$ cat config.mk
export PLATFORM = asap7
export DESIGN_NAME = ifetch_unit_flat
export DESIGN_NICKNAME = d
export VERILOG_FILES = /design/src/rtl/rv32_pkg.sv /design/src/rtl/ifetch_unit_if.sv /design/src/rtl/ifetch_unit_fetch_fifo.sv /design/src/rtl/ifetch_unit.sv /design/src/flat_wrapper.sv
export SDC_FILE = /design/constraint.sdc
export NUM_CORES = 1
export LEC_CHECK = 0
export ABC_AREA = 0
export BUFFER_PORTS_ARGS = -buffer_cell BUFx4_ASAP7_75t_R
export CORE_MARGIN = 1.5
export CORE_UTILIZATION = 63
export CORNER = BC
export DETAILED_ROUTE_END_ITERATION = 8
export PLACE_DENSITY = 0.86
export REMOVE_ABC_BUFFERS = 1
export SYNTH_ARGS = -nofsm -noshare
export SYNTH_HDL_FRONTEND = slang
export SYNTH_SLANG_ARGS = --single-unit
$ cat constraint.sdc
# times in ps, capacitances in fF
create_clock -name clk -period 335 [get_ports clk]
set_input_delay 50.25 -clock clk [delete_from_list [all_inputs] [get_ports clk]]
set_output_delay 50.25 -clock clk [all_outputs]
set_load 2 [all_outputs]
$ cat src/rtl/rv32_pkg.sv
// Shared RV32 fetch types and constants used by the fetch stage and its bus bundles.
package rv32_pkg;

  localparam int          XLEN      = 32;
  localparam logic [31:0] NOP_INSTR = 32'h00000013;

  typedef struct packed {
    logic [31:0] instr;
    logic [31:0] pc;
    logic        fault;
  } fetch_entry_t;

endpackage

$ cat src/rtl/ifetch_unit_if.sv
// Bus bundles for the fetch stage: instruction-memory request/response and decode handshake.
interface imem_if;
  import rv32_pkg::*;

  logic            imem_req;
  logic [XLEN-1:0] imem_addr;
  logic            imem_gnt;
  logic            imem_rvalid;
  logic [XLEN-1:0] imem_rdata;
  logic            imem_err;

  modport master (
    output imem_req, imem_addr,
    input  imem_gnt, imem_rvalid, imem_rdata, imem_err
  );

  modport slave (
    input  imem_req, imem_addr,
    output imem_gnt, imem_rvalid, imem_rdata, imem_err
  );

endinterface

interface id_if;
  import rv32_pkg::*;

  logic            id_valid;
  logic            id_ready;
  logic [XLEN-1:0] id_instr;
  logic [XLEN-1:0] id_pc;
  logic            id_fault;

  modport master (
    output id_valid, id_instr, id_pc, id_fault,
    input  id_ready
  );

  modport slave (
    input  id_valid, id_instr, id_pc, id_fault,
    output id_ready
  );

endinterface

$ cat src/rtl/ifetch_unit_fetch_fifo.sv
// Small synchronous FIFO with occupancy count, synchronous clear and same-cycle push/pop.
module fetch_fifo #(
  parameter  int WIDTH = 32,
  parameter  int DEPTH = 2,
  localparam int CW    = $clog2(DEPTH + 1),
  localparam int PW    = (DEPTH > 1) ? $clog2(DEPTH) : 1
) (
  input  logic             clk,
  input  logic             rst,
  input  logic             clear_i,
  input  logic             push_i,
  input  logic [WIDTH-1:0] wdata_i,
  input  logic             pop_i,
  output logic [WIDTH-1:0] rdata_o,
  output logic [CW-1:0]    cnt_o
);

  logic [WIDTH-1:0] mem_q [DEPTH];
  logic [PW-1:0]    rptr_q, rptr_d;
  logic [PW-1:0]    wptr_q, wptr_d;
  logic [CW-1:0]    cnt_q, cnt_d;
  logic             do_push, do_pop;

  function automatic logic [PW-1:0] bump(input logic [PW-1:0] p);
    return (p == PW'(DEPTH - 1)) ? '0 : p + PW'(1);
  endfunction

  // A push into a full FIFO is only honoured when the head leaves in the same cycle.
  assign do_pop  = pop_i && (cnt_q != '0);
  assign do_push = push_i && ((cnt_q != CW'(DEPTH)) || do_pop);

  always_comb begin
    rptr_d = rptr_q;
    wptr_d = wptr_q;
    cnt_d  = cnt_q;
    if (do_pop)  rptr_d = bump(rptr_q);
    if (do_push) wptr_d = bump(wptr_q);
    if (do_push && !do_pop)      cnt_d = cnt_q + CW'(1);
    else if (!do_push && do_pop) cnt_d = cnt_q - CW'(1);
    if (clear_i) begin
      rptr_d = '0;
      wptr_d = '0;
      cnt_d  = '0;
    end
  end

  always_ff @(posedge clk) begin
    if (rst) begin
      rptr_q <= '0;
      wptr_q <= '0;
      cnt_q  <= '0;
    end else begin
      rptr_q <= rptr_d;
      wptr_q <= wptr_d;
      cnt_q  <= cnt_d;
    end
  end

  always_ff @(posedge clk) begin
    if (do_push && !clear_i) mem_q[wptr_q] <= wdata_i;
  end

  assign rdata_o = mem_q[rptr_q];
  assign cnt_o   = cnt_q;

endmodule

$ cat src/rtl/ifetch_unit.sv
// Fetch stage: issues imem requests at the current PC, queues returned instructions in
// order for decode, and discards in-flight fetches on a redirect.
module ifetch_unit
  import rv32_pkg::*;
#(
  parameter int QDEPTH    = 2,
  parameter int MAX_OUTST = 2
) (
  input  logic            clk,
  input  logic            rst,
  input  logic [XLEN-1:0] pc_in,
  output logic            pc_stall,
  input  logic            redirect,
  imem_if.master          imem,
  id_if.master            id
);

  localparam int OW = $clog2(MAX_OUTST + 1);
  localparam int QW = $clog2(QDEPTH + 1);
  localparam int EW = $bits(fetch_entry_t);

  logic [OW-1:0]   outst_q, outst_d;
  logic [OW-1:0]   drop_q, drop_d;
  logic            fblock_q, fblock_d;

  logic [OW-1:0]   live;
  logic [OW-1:0]   tag_cnt;
  logic [XLEN-1:0] tag_head;
  logic [QW-1:0]   q_cnt;
  logic [EW-1:0]   q_head_raw;
  fetch_entry_t    q_head;
  fetch_entry_t    q_wdata;

  logic            id_valid;
  logic            id_pop;
  int              occupancy;
  logic            room_ok;
  logic            credit_ok;
  logic            req;
  logic            accept;
  logic            resp_keep;
  logic            mis_fault;
  logic            q_push;

  assign live     = outst_q - drop_q;
  assign id_valid = (q_cnt != '0);
  assign id_pop   = id_valid && id.id_ready;

  // The entry leaving to decode this cycle frees its slot, which keeps k=1 fetch at 1/cycle.
  assign occupancy = int'(q_cnt) + int'(live) - int'(id_pop);
  assign room_ok   = (occupancy < QDEPTH);
  assign credit_ok = room_ok && (int'(outst_q) < MAX_OUTST);

  assign req       = !rst && !redirect && !fblock_q && (pc_in[1:0] == 2'b00) && credit_ok;
  assign accept    = req && imem.imem_gnt;
  assign resp_keep = imem.imem_rvalid && (drop_q == '0);

  // The fault entry waits until no kept fetch is in flight so the queue stays in program order.
  assign mis_fault = !rst && !redirect && !fblock_q && (pc_in[1:0] != 2'b00) &&
                     room_ok && (live == '0);
  assign q_push    = !redirect && (resp_keep || mis_fault);

  always_comb begin
    q_wdata = '{instr: NOP_INSTR, pc: pc_in, fault: 1'b1};
    if (resp_keep) begin
      q_wdata.instr = imem.imem_err ? NOP_INSTR : imem.imem_rdata;
      q_wdata.pc    = tag_head;
      q_wdata.fault = imem.imem_err;
    end
  end

  always_comb begin
    outst_d  = outst_q;
    drop_d   = drop_q;
    fblock_d = fblock_q;
    if (accept && !imem.imem_rvalid)      outst_d = outst_q + OW'(1);
    else if (!accept && imem.imem_rvalid) outst_d = outst_q - OW'(1);
    if (imem.imem_rvalid && (drop_q != '0)) drop_d = drop_q - OW'(1);
    if ((resp_keep && imem.imem_err) || mis_fault) fblock_d = 1'b1;
    if (redirect) begin
      drop_d   = outst_d;
      fblock_d = 1'b0;
    end
  end

  always_ff @(posedge clk) begin
    if (rst) begin
      outst_q  <= '0;
      drop_q   <= '0;
      fblock_q <= 1'b0;
    end else begin
      outst_q  <= outst_d;
      drop_q   <= drop_d;
      fblock_q <= fblock_d;
    end
  end

  fetch_fifo #(
    .WIDTH (XLEN),
    .DEPTH (MAX_OUTST)
  ) u_tag_fifo (
    .clk     (clk),
    .rst     (rst),
    .clear_i (1'b0),
    .push_i  (accept),
    .wdata_i (pc_in),
    .pop_i   (imem.imem_rvalid),
    .rdata_o (tag_head),
    .cnt_o   (tag_cnt)
  );

  fetch_fifo #(
    .WIDTH (EW),
    .DEPTH (QDEPTH)
  ) u_instr_queue (
    .clk     (clk),
    .rst     (rst),
    .clear_i (redirect),
    .push_i  (q_push),
    .wdata_i (q_wdata),
    .pop_i   (id_pop && !redirect),
    .rdata_o (q_head_raw),
    .cnt_o   (q_cnt)
  );

  assign q_head = fetch_entry_t'(q_head_raw);

  assign imem.imem_req  = req;
  assign imem.imem_addr = pc_in;
  assign pc_stall       = !accept;

  assign id.id_valid = id_valid;
  assign id.id_instr = id_valid ? q_head.instr : '0;
  assign id.id_pc    = id_valid ? q_head.pc    : '0;
  assign id.id_fault = id_valid ? q_head.fault : 1'b0;

  a_rvalid_needs_outst: assert property (@(posedge clk) disable iff (rst)
    imem.imem_rvalid |-> (outst_q != '0));
  a_gnt_needs_req: assert property (@(posedge clk) disable iff (rst)
    imem.imem_gnt |-> req);
  a_tags_track_outst: assert property (@(posedge clk) disable iff (rst)
    tag_cnt == outst_q);

endmodule

$ cat src/flat_wrapper.sv
// flat-port wrapper written by rule: the top's interface ports become plain ports
module ifetch_unit_flat import rv32_pkg::*;
#(
  parameter int QDEPTH    = 2,
  parameter int MAX_OUTST = 2
)
  (clk, rst, pc_in, pc_stall, redirect, imem_imem_req, imem_imem_addr, imem_imem_gnt, imem_imem_rvalid, imem_imem_rdata, imem_imem_err, id_id_valid, id_id_instr, id_id_pc, id_id_fault, id_id_ready);
  imem_if imem_i ();
  id_if id_i ();
  input  logic clk;
  input  logic rst;
  input  logic [XLEN-1:0] pc_in;
  output logic pc_stall;
  input  logic redirect;
  output wire logic [$bits(imem_i.imem_req)-1:0] imem_imem_req;
  output wire logic [$bits(imem_i.imem_addr)-1:0] imem_imem_addr;
  input wire logic [$bits(imem_i.imem_gnt)-1:0] imem_imem_gnt;
  input wire logic [$bits(imem_i.imem_rvalid)-1:0] imem_imem_rvalid;
  input wire logic [$bits(imem_i.imem_rdata)-1:0] imem_imem_rdata;
  input wire logic [$bits(imem_i.imem_err)-1:0] imem_imem_err;
  output wire logic [$bits(id_i.id_valid)-1:0] id_id_valid;
  output wire logic [$bits(id_i.id_instr)-1:0] id_id_instr;
  output wire logic [$bits(id_i.id_pc)-1:0] id_id_pc;
  output wire logic [$bits(id_i.id_fault)-1:0] id_id_fault;
  input wire logic [$bits(id_i.id_ready)-1:0] id_id_ready;
  assign imem_imem_req = imem_i.imem_req;
  assign imem_imem_addr = imem_i.imem_addr;
  assign imem_i.imem_gnt = imem_imem_gnt;
  assign imem_i.imem_rvalid = imem_imem_rvalid;
  assign imem_i.imem_rdata = imem_imem_rdata;
  assign imem_i.imem_err = imem_imem_err;
  assign id_id_valid = id_i.id_valid;
  assign id_id_instr = id_i.id_instr;
  assign id_id_pc = id_i.id_pc;
  assign id_id_fault = id_i.id_fault;
  assign id_i.id_ready = id_id_ready;
  ifetch_unit #(.QDEPTH(QDEPTH), .MAX_OUTST(MAX_OUTST)) u_core (.clk(clk), .rst(rst), .pc_in(pc_in), .pc_stall(pc_stall), .redirect(redirect), .imem(imem_i), .id(id_i));
endmodule
==> flow_summary_export.csv, run 1 <==
group,metric,value,unit
final_layout,final_util,0.736,
global_routing,grt_max_degree,95,
timing,setup_viol,0,
setup_path,critPathKind,"register to output pin",
final_layout,final_cell_mix,"206 x DFFHQNx1, 173 x BUFx4, 172 x INVx1",
timing,slew_violations,0,
power_and_ir_drop,total_power,3.19,mW
timing,hold_ws,3.70,ps
final_layout,stdcell_area,172,um2
clock_network,postCtsSetupRepairBufs,0,
timing,hold_viol_final,0,
clock_network,cts_tree,"built",
timing,finClkSkew,5.31,ps
clock_network,htree_num_levels,1,
synth,seq_area_frac_synth,0.404,
timing,fmax,3.32,GHz
global_routing,grt_usage,0.102,
run_status,status,"completed",
drt,wl,2980,um
power_and_ir_drop,p_clk_frac,0.255,
final_layout,fill_cells,1239,
drt,via_per_inst,7.35,
floorplanning,rows,56,
floorplanning,die-area,341,um2
setup_path,critPathRequiredTime,285,ps
timing,layout_min_cycle_time,301,ps
power_and_ir_drop,power_density,18600,nW/um2
clock_network,cts.sinks,209,
drt,ant_nets,0,
floorplanning,core_area,234,um2
timing,fin_crit_sh,0.899,
clock_network,cts_buffers,24,
placed_design,dp_hpwl,2010,um
global_routing,grt_pass1_vias,9753,
final_layout,drive_gt1_frac,0.378,
clock_network,insertion_delay,71,ps
floorplanning,die_w,18.5,um
synth,yosys-top-cells-area,"DFFHQNx1 40%, NAND2x1 9.5%, AOI21x1 7.9%",
synth,syn_area_per_cell,0.125,um2
drt,routedWlPerCell,2.05,um
timing,tns,0,ps
final_layout,layout_commonest_cell,"DFFHQNx1",
final_layout,insertedDiodeCount,0,
setup_path,worstSetupStartpointType,"register",
placed_design,finalWeightedCongestion,0.532,
timing,rsz0062_at_grt,"false",
clock_network,clockBufferDepth,3,
clock_network,cts_root_buffer,"BUFx4",
power_and_ir_drop,power_frac_seq,0.498,
drt,firstDrtPassIters,4,
final_layout,fin_nets,1392,
synth,yosysWarnings,1,
floorplanning,start_util,0.646,
synth,yosysTopAreaCell,"DFFHQNx1",
synth,synth_cells,1207,
power_and_ir_drop,p_leak,111,nW
power_and_ir_drop,p_int,2.30,mW
global_routing,grt_pass1_wl,4790,um
setup_path,arrival,251,ps
synth,synth.distinct_cells,33,
setup_path,end_kind,"output pin",
setup_path,worstPathMaxFanout,48,
placed_design,io_buffer_count,170,
synth,synthesis.area,151,um2
drt,drc_errors,0,
synth,synthDominantCellAreaShare,0.404,
power_and_ir_drop,comb_power_share,0.247,
final_layout,areaGrowthSynthToFinish,14.0,%
global_routing,overflow,0,
floorplanning,die_y,18.5,um
power_and_ir_drop,swShare,0.280,
hold_path,hp-class,"input port to register",
placed_design,place_area,163,um2
job,cap_violations,0,
timing,max_slew_margin,0.343,
drt,vias,10700,
power_and_ir_drop,ir_worst_vdd,6440,uV
power_and_ir_drop,power_switching,894,uW
floorplanning,io_pins,171,
clock_network,cts.clk_slew.worst_paths,13,ps
drt,drtIter0Drc,284,
synth,ys_seq_elements,209,
timing,tightestPinTransition,210,ps
-- kinds of logic (layout without fill, tap and decap cells) --
| kind of cell | count (synthesis) | after routing | synth area share |
|---|---|---|---|
| AO/OA/AOI/OAI | 374 | 374 | 0.275 |
| XOR/XNOR | 7 | 7 | 0.00754 |
| buffers and inverters | 304 | 436 | 0.123 |
| flip-flops | 209 | 209 | 0.404 |
| AND/OR/NAND/NOR | 313 | 313 | 0.190 |
-- critical path, stage by stage, from the launching register on --
cell and delay [ps]:
DFFHQNx1 52, NAND2x1 12, BUFx3 30, OA211x2 48, BUFx4 21
-- layer usage --
| metal | global-route usage | routed length, um | up-vias |
|---|---|---|---|
| M7 | 0 | 0 | - |
| M4 | 0.0300 | 351 | 108 |
| M3 | 0.202 | 1390 | 664 |
| M1 | - | - | 4240 |
| M5 | 0.0219 | 94 | 0 |
| M6 | 0 | 0 | 0 |
| M2 | 0.243 | 1140 | 5650 |
-- path summary, 6_finish.rpt --
kind	to	from	slack, ps	cells past startpoint
worst max-delay path	id_id_pc[30]	u_core.u_instr_queue.cnt_o[1]	34	4
worst min-delay path	u_core.u_instr_queue.mem_q[1][2]	pc_in[1]	4	3
worst max register to register	u_core.u_instr_queue.mem_q[0][64]	u_core.outst_q[0]	68	7
worst min register to register	u_core.u_instr_queue.mem_q[1][53]	u_core.u_instr_queue.mem_q[1][53]	35	1
-- synthesized netlist by cell type, drive strengths merged --
library cell    n
AND2           20
AND3           41
AND4           38
AND5            1
AO21           34
AO22            1
AO221           3
AOI21         102
AOI22           1
BUF           132
DFFHQN        209
INV           172
NAND2         164
NAND3           1
NOR2            5
OA21          102
OA211          97
OA22            1
OA31            1
OAI21          32
OR2             1
OR3             6
OR4            36
XNOR2           5
XOR2            2
-- cell type report --
class	count	area, um2	area share
Tap cell	112	3.27	0.0190
Multi-Input combinational cell	694	71.4	0.415
Clock buffer	43	6.39	0.0372
Timing Repair Buffer	220	21.9	0.128
Clock inverter	1	0.350	0.00204
Sequential cell	209	61.0	0.355
Inverter	172	7.52	0.0438
-- power groups by stage --
stage,clock (mW),combinational (mW),sequential [mW]
2_1_floorplan,0,0.630,1.61
3_3_place_gp,0,0.768,1.62
3_5_place_dp,0,0.781,1.62
4_1_cts,0.818,0.786,1.59
5_1_grt,0.847,0.832,1.60
6_report,0.815,0.790,1.59
-- repair_timing --
action	in CTS	in global routing
endpoints found under the hold margin	3	45
hold buffers	3	23
gates resized for setup	0	0
-- sequential cells by signal, summed over array words and instances (netlist names), named ones only --
register	count
u_core.drop_q	2
u_core.fblock_q	1
u_core.outst_q	2
u_core.u_instr_queue.cnt_o	2
u_core.u_instr_queue.mem_q	130
u_core.u_instr_queue.rptr_q	1
u_core.u_instr_queue.wptr_q	1
u_core.u_tag_fifo.cnt_o	2
u_core.u_tag_fifo.mem_q	64
u_core.u_tag_fifo.rptr_q	1
u_core.u_tag_fifo.wptr_q	1
-- through the flow --
step                instances  setup slack [ps]
detailed placement       1381              64.3
floorplan                1075              -383
global placement         1381              67.3
finish                   1451              33.8
global route             1451              26.2
CTS                      1428              35.1
Power figures use the tool's default switching activity.
==> run 2, diff against run 1 <==
--- a/config.mk
+++ b/config.mk
@@ -12,7 +12,6 @@
 export CORNER = BC
 export DETAILED_ROUTE_END_ITERATION = 8
 export PLACE_DENSITY = 0.86
-export REMOVE_ABC_BUFFERS = 1
 export SYNTH_ARGS = -nofsm -noshare
 export SYNTH_HDL_FRONTEND = slang
 export SYNTH_SLANG_ARGS = --single-unit
==> run 2 against run 1 <==
Effect of this change: register-to-register slack got worse by 17 ps; critical endpoint is now id_id_instr[23]; critical path depth shrank 1; setup slack worse by 18 ps; total power shrank 2.7%; sequential power about the same; fmax down 5.7%; sequential share of layout area is 0.13 points higher; utilization down 0.27 points; combinational power decreased by 0.5%; clock skew fell by 1.2 ps.
==> flow_summary_export.csv, run 2 (same netlist as run 1, synthesis figures left out) <==
group,metric,value,unit
floorplanning,start_util,0.646,
hold_path,hp-class,"input port to register",
drt,vias,10600,
final_layout,insertedDiodeCount,0,
synth,synthesis.nets,1278,
final_layout,fill_cells,1184,
setup_path,worstPathMaxFanout,37,
final_layout,largest_register_ffs,130,
timing,setup_viol,0,
floorplanning,io_pins,171,
placed_design,io_buffer_count,170,
global_routing,grt_max_degree,127,
global_routing,grt_usage,0.104,
global_routing,grt_pass1_wl,4840,um
final_layout,top_regs,"u_core.u_instr_queue.mem_q (130), u_core.u_tag_fifo.mem_q (64)",
power_and_ir_drop,p_leak,111,nW
final_layout,layout_commonest_cell,"DFFHQNx1",
timing,layout_min_cycle_time,319,ps
clock_network,cts_root_buffer,"BUFx4",
drt,via_per_inst,7.32,
drt,wl,3000,um
final_layout,final_util,0.733,
setup_path,cp_top_family,"flip-flops",
floorplanning,die_w,18.5,um
timing,slew_violations,0,
setup_path,arrival,269,ps
timing,tightestPinTransition,254,ps
setup_path,cp_slowest_cell,"DFFHQNx3",
setup_path,rr_worst_depth,7,
run_status,status,"completed",
drt,drc_errors,0,
clock_network,htree_num_levels,1,
global_routing,grt_pass1_vias,9930,
clock_network,cts_tree,"built",
floorplanning,core_area,234,um2
global_routing,overflow,0,
final_layout,drive_gt1_frac,0.378,
final_layout,fin_nets,1397,
floorplanning,die_y,18.5,um
drt,drtIter0Drc,273,
final_layout,final_cell_mix,"206 x DFFHQNx1, 173 x BUFx4, 172 x INVx1",
timing,finClkSkew,4.10,ps
setup_path,r2r_start,"u_core.outst_q[0]",
setup_path,cp_num_buf_inv,2,
setup_path,rrSetupSlack,51,ps
placed_design,finalWeightedCongestion,0.531,
timing,tns,0,ps
setup_path,end_kind,"output pin",
drt,firstDrtPassIters,4,
placed_design,dp_hpwl,2010,um
final_layout,areaGrowthSynthToFinish,13.5,%
drt,ant_nets,0,
clock_network,clockBufferDepth,3,
clock_network,cts.sinks,209,
timing,max_slew_margin,0.206,
timing,rsz0062_at_grt,"false",
timing,fmax,3.13,GHz
timing,fin_crit_sh,0.953,
clock_network,post_cts_resized,0,
timing,hold_viol_final,0,
setup_path,critPathKind,"register to output pin",
floorplanning,rows,56,
setup_path,critPathRequiredTime,285,ps
setup_path,r2r_end,"u_core.u_instr_queue.mem_q[1][61]",
power_and_ir_drop,power_density,18200,nW/um2
power_and_ir_drop,ir_worst_vdd,6530,uV
hold_path,whs_path_depth,4,
job,cap_violations,0,
drt,routedWlPerCell,2.07,um
hold_path,hold_path_end,"u_core.u_instr_queue.mem_q[1][41]",
clock_network,cts_buffers,24,
clock_network,insertion_delay,70,ps
setup_path,crit_path_cell_trace,"BUFx6f > OA211x2 > BUFx4",
setup_path,worstSetupStartpointType,"register",
final_layout,top_register,"u_core.u_instr_queue.mem_q",
hold_path,hold_start,"imem_imem_rdata[8]",
floorplanning,die-area,341,um2
clock_network,cts.clk_slew.worst_paths,12,ps
setup_path,crit_path_max_incr_delay,86,ps
## run 2: cell count changes in the layout (fill, tap and decap cells not counted), sizes merged
| cell | delta |
|---|---|
| CKINVDC | -1 |
| BUF | +1 |
## run 2: worst reg2reg max path, stage delays in order (launching register included)
cell and delay (ps):
DFFHQNx1 52, XNOR2x1 24, OA22x2 24, AND4x1 29, AOI22x1 14, BUFx3 40
OR4x1 82, OAI21x1 7
## run 2: worst max path at each step
| stage | from | endpoint | slack, ps | depth (start not counted) |
|---|---|---|---|---|
| finish | register | id_id_instr[23] | 16 | 3 |
| detailed placement | id_id_ready | u_core.u_instr_queue.mem_q[1][63] | 58 | 8 |
| global placement | id_id_ready | u_core.u_instr_queue.mem_q[1][61] | 60 | 8 |
| CTS | register | id_id_instr[15] | 18 | 4 |
| global route | register | id_id_pc[9] | 7 | 4 |
| floorplan | u_core.drop_q[0] | u_core.u_instr_queue.mem_q[0][61] | 115 | 7 |
## run 2: report_power, final
group	internal [mW]	switching, mW
sequential	1.40	0.191
combinational	0.431	0.355
clock	0.407	0.327
total	2.24	0.873
## run 2: through the flow
step / area [um2] / power [mW] / hold slack [ps] / std cells / worst slack (ps)
2_1_floorplan: 151 / 2.28 / 34.0 / 1207 / 115
3_3_place_gp: 163 / 2.38 / 34.7 / 1382 / 60.0
3_5_place_dp: 163 / 2.40 / 34.9 / 1382 / 57.8
4_1_cts: 170 / 3.11 / 0.0854 / 1436 / 18.4
5_1_grt: 171 / 3.20 / 2.66 / 1451 / 6.63
6_report: 171 / 3.11 / 6.23 / 1451 / 15.8
## run 2: area by class of cell
type	instances	area, um2	share of cell area
well taps	112	3.27	0.0191
flip-flops and latches	209	61.0	0.356
inverters	172	7.52	0.0439
repair buffers	225	22.4	0.131
multi-input cells	694	71.4	0.417
clock buffers	39	5.60	0.0327
## run 2: timing repair
action	4_1_cts	5_1_grt
endpoints found under the hold margin	24	29
hold buffers	15	15
setup buffers	0	0
## run 2: per-layer routing
metal  routed length (um)  vias up  track usage
M7                      0        -            0
M4                    303      133       0.0240
M2                   1130     5648        0.247
M1                      -     4244            -
M6                      0        0            0
M5                    126        0       0.0273
M3                   1440      601        0.207
==> run 3, diff against run 2 <==
--- a/config.mk
+++ b/config.mk
@@ -8,10 +8,10 @@
 export ABC_AREA = 0
 export BUFFER_PORTS_ARGS = -buffer_cell BUFx4_ASAP7_75t_R
 export CORE_MARGIN = 1.5
-export CORE_UTILIZATION = 63
+export CORE_UTILIZATION = 45
 export CORNER = BC
 export DETAILED_ROUTE_END_ITERATION = 8
-export PLACE_DENSITY = 0.86
+export PLACE_DENSITY = 0.65
 export SYNTH_ARGS = -nofsm -noshare
 export SYNTH_HDL_FRONTEND = slang
 export SYNTH_SLANG_ARGS = --single-unit
==> run 3 against run 2 <==
Effect of this change: cell count is 2.1% higher; final area is 0.60% higher; routed wire length is 7.4% higher; clock skew is 0.48 ps higher; fmax is 0.22% lower; clock-buffer cell count is 6 higher; sequential share of layout area is 0.21 points lower; global-route usage is 2.0 points lower; first-iteration DRC count is 34% lower; setup slack worse by 0.71 ps; sequential cell count stayed put; largest cell class unchanged.
==> flow_summary_export.csv, run 3 (same netlist as run 1, synthesis figures left out) <==
group,metric,value,unit
final_layout,areaGrowthSynthToFinish,14.2,%
power_and_ir_drop,power_density,18200,nW/um2
floorplanning,rows,67,
setup_path,critPathRequiredTime,285,ps
setup_path,crit_path_max_incr_delay,72,ps
timing,tightestPinTransition,139,ps
timing,tns,0,ps
hold_path,whs_path_depth,4,
power_and_ir_drop,ir_worst_vdd,3630,uV
setup_path,worstPathMaxFanout,40,
drt,drc_errors,0,
clock_network,postCtsSetupRepairBufs,0,
placed_design,finalWeightedCongestion,0.547,
timing,hold_viol_final,0,
clock_network,cts.sinks,209,
final_layout,top_regs,"u_core.u_instr_queue.mem_q (130), u_core.u_tag_fifo.mem_q (64)",
clock_network,cts_tree,"built",
floorplanning,die_y,21.3,um
clock_network,holdBufCountCts,21,
placed_design,dpl.cell_count,1407,
drt,vias,10700,
drt,wl,3220,um
setup_path,cp_top_family,"flip-flops",
setup_path,worstSetupStartpointType,"register",
floorplanning,die-area,454,um2
global_routing,grt_max_degree,50,
timing,max_slew_margin,0.564,
floorplanning,core_area,330,um2
floorplanning,io_pins,171,
setup_path,arrival,270,ps
global_routing,grt_pass1_wl,5050,um
global_routing,grt_pass1_vias,9751,
final_layout,top_register,"u_core.u_instr_queue.mem_q",
timing,finClkSkew,4.58,ps
timing,setup_viol,0,
clock_network,cts_buffers,25,
clock_network,cts.clk_slew.worst_paths,13,ps
final_layout,largest_register_ffs,130,
timing,slew_violations,0,
clock_network,insertion_delay,71,ps
final_layout,final_cell_mix,"206 x DFFHQNx1, 173 x BUFx4, 172 x INVx1",
drt,firstDrtPassIters,3,
clock_network,post_cts_resized,0,
clock_network,clockBufferDepth,3,
drt,ant_nets,0,
setup_path,rr_worst_depth,7,
setup_path,cp.depth,3,
power_and_ir_drop,p_leak,111,nW
drt,drtIter0Drc,179,
placed_design,io_buffer_count,170,
timing,fin_crit_sh,0.955,
global_routing,overflow,0,
timing,rsz0062_at_grt,"false",
job,cap_violations,0,
floorplanning,start_util,0.457,
final_layout,fin_cells,1482,
setup_path,critPathKind,"register to output pin",
timing,fmax,3.13,GHz
final_layout,fin_nets,1401,
setup_path,crit_path_cell_trace,"BUFx6f > OA211x2 > BUFx4",
clock_network,htree_num_levels,1,
global_routing,grt_usage,0.0837,
clock_network,cts_root_buffer,"BUFx4",
final_layout,insertedDiodeCount,0,
run_status,status,"completed",
final_layout,drive_gt1_frac,0.382,
drt,via_per_inst,7.21,
setup_path,cp_num_buf_inv,2,
synth,synthesis.nets,1278,
floorplanning,die_w,21.3,um
placed_design,dp_hpwl,2160,um
drt,routedWlPerCell,2.17,um
hold_path,hp-class,"input port to register",
timing,layout_min_cycle_time,320,ps
final_layout,layout_commonest_cell,"DFFHQNx1",
setup_path,cp_slowest_cell,"DFFHQNx3",
setup_path,end_kind,"output pin",
run 3: cell count changes in the layout (fill, tap and decap cells not counted):
cell and change:
BUFx2 +8, BUFx3 +7, BUFx6f -4, BUFx4f -2
run 3: area by class of cell:
cell class              count  area [um2]
clock buffers              45        5.95
fillers                  1732         158
inverters                 172        7.52
multi-input cells         694        71.4
flip-flops and latches    209        61.0
well taps                 134        3.91
repair buffers            228        22.5
run 3: worst min-delay path, stage by stage:
cell and delay (ps):
BUFx4 16, INVx1 5, OR4x1 11, OAI21x1 5
run 3: where the power goes:
part           switching (mW)  internal [mW]  total, mW
Sequential              0.191           1.40       1.59
Clock                   0.337          0.423      0.759
Combinational           0.355          0.431      0.786
run 3: path summary, 6_finish.rpt:
path | startpoint | end | slack, ps
worst max register to register | u_core.outst_q[0] | u_core.u_instr_queue.mem_q[0][61] | 70
worst min register to register | u_core.u_instr_queue.mem_q[1][60] | u_core.u_instr_queue.mem_q[1][60] | 35
worst min-delay path | imem_imem_rdata[16] | u_core.u_instr_queue.mem_q[1][49] | 4
worst max-delay path | register | id_id_instr[10] | 15
run 3: layer usage:
layer,up-vias,global-route usage,part of all wire,wire [um]
M3,466,0.161,0.45,1460
M5,0,0.0221,0.043,138
M4,138,0.0233,0.074,239
M1,4258,-,-,-
M2,5817,0.203,0.43,1390
M7,-,0,0,0
M6,0,0,0,0
run 3: stage by stage:
step | instance area (um2) | hold slack (ps) | total power [mW] | utilization | setup slack, ps
2_1_floorplan | 151 | 34.0 | 2.28 | - | 115
3_3_place_gp | 164 | 34.6 | 2.39 | 0.497 | 67.6
3_5_place_dp | 164 | 35.0 | 2.40 | 0.497 | 65.9
4_1_cts | 172 | 0.128 | 3.15 | 0.520 | 16.7
5_1_grt | 172 | 0.0740 | 3.24 | 0.522 | 5.84
6_report | 172 | 4.26 | 3.13 | 0.522 | 15.1
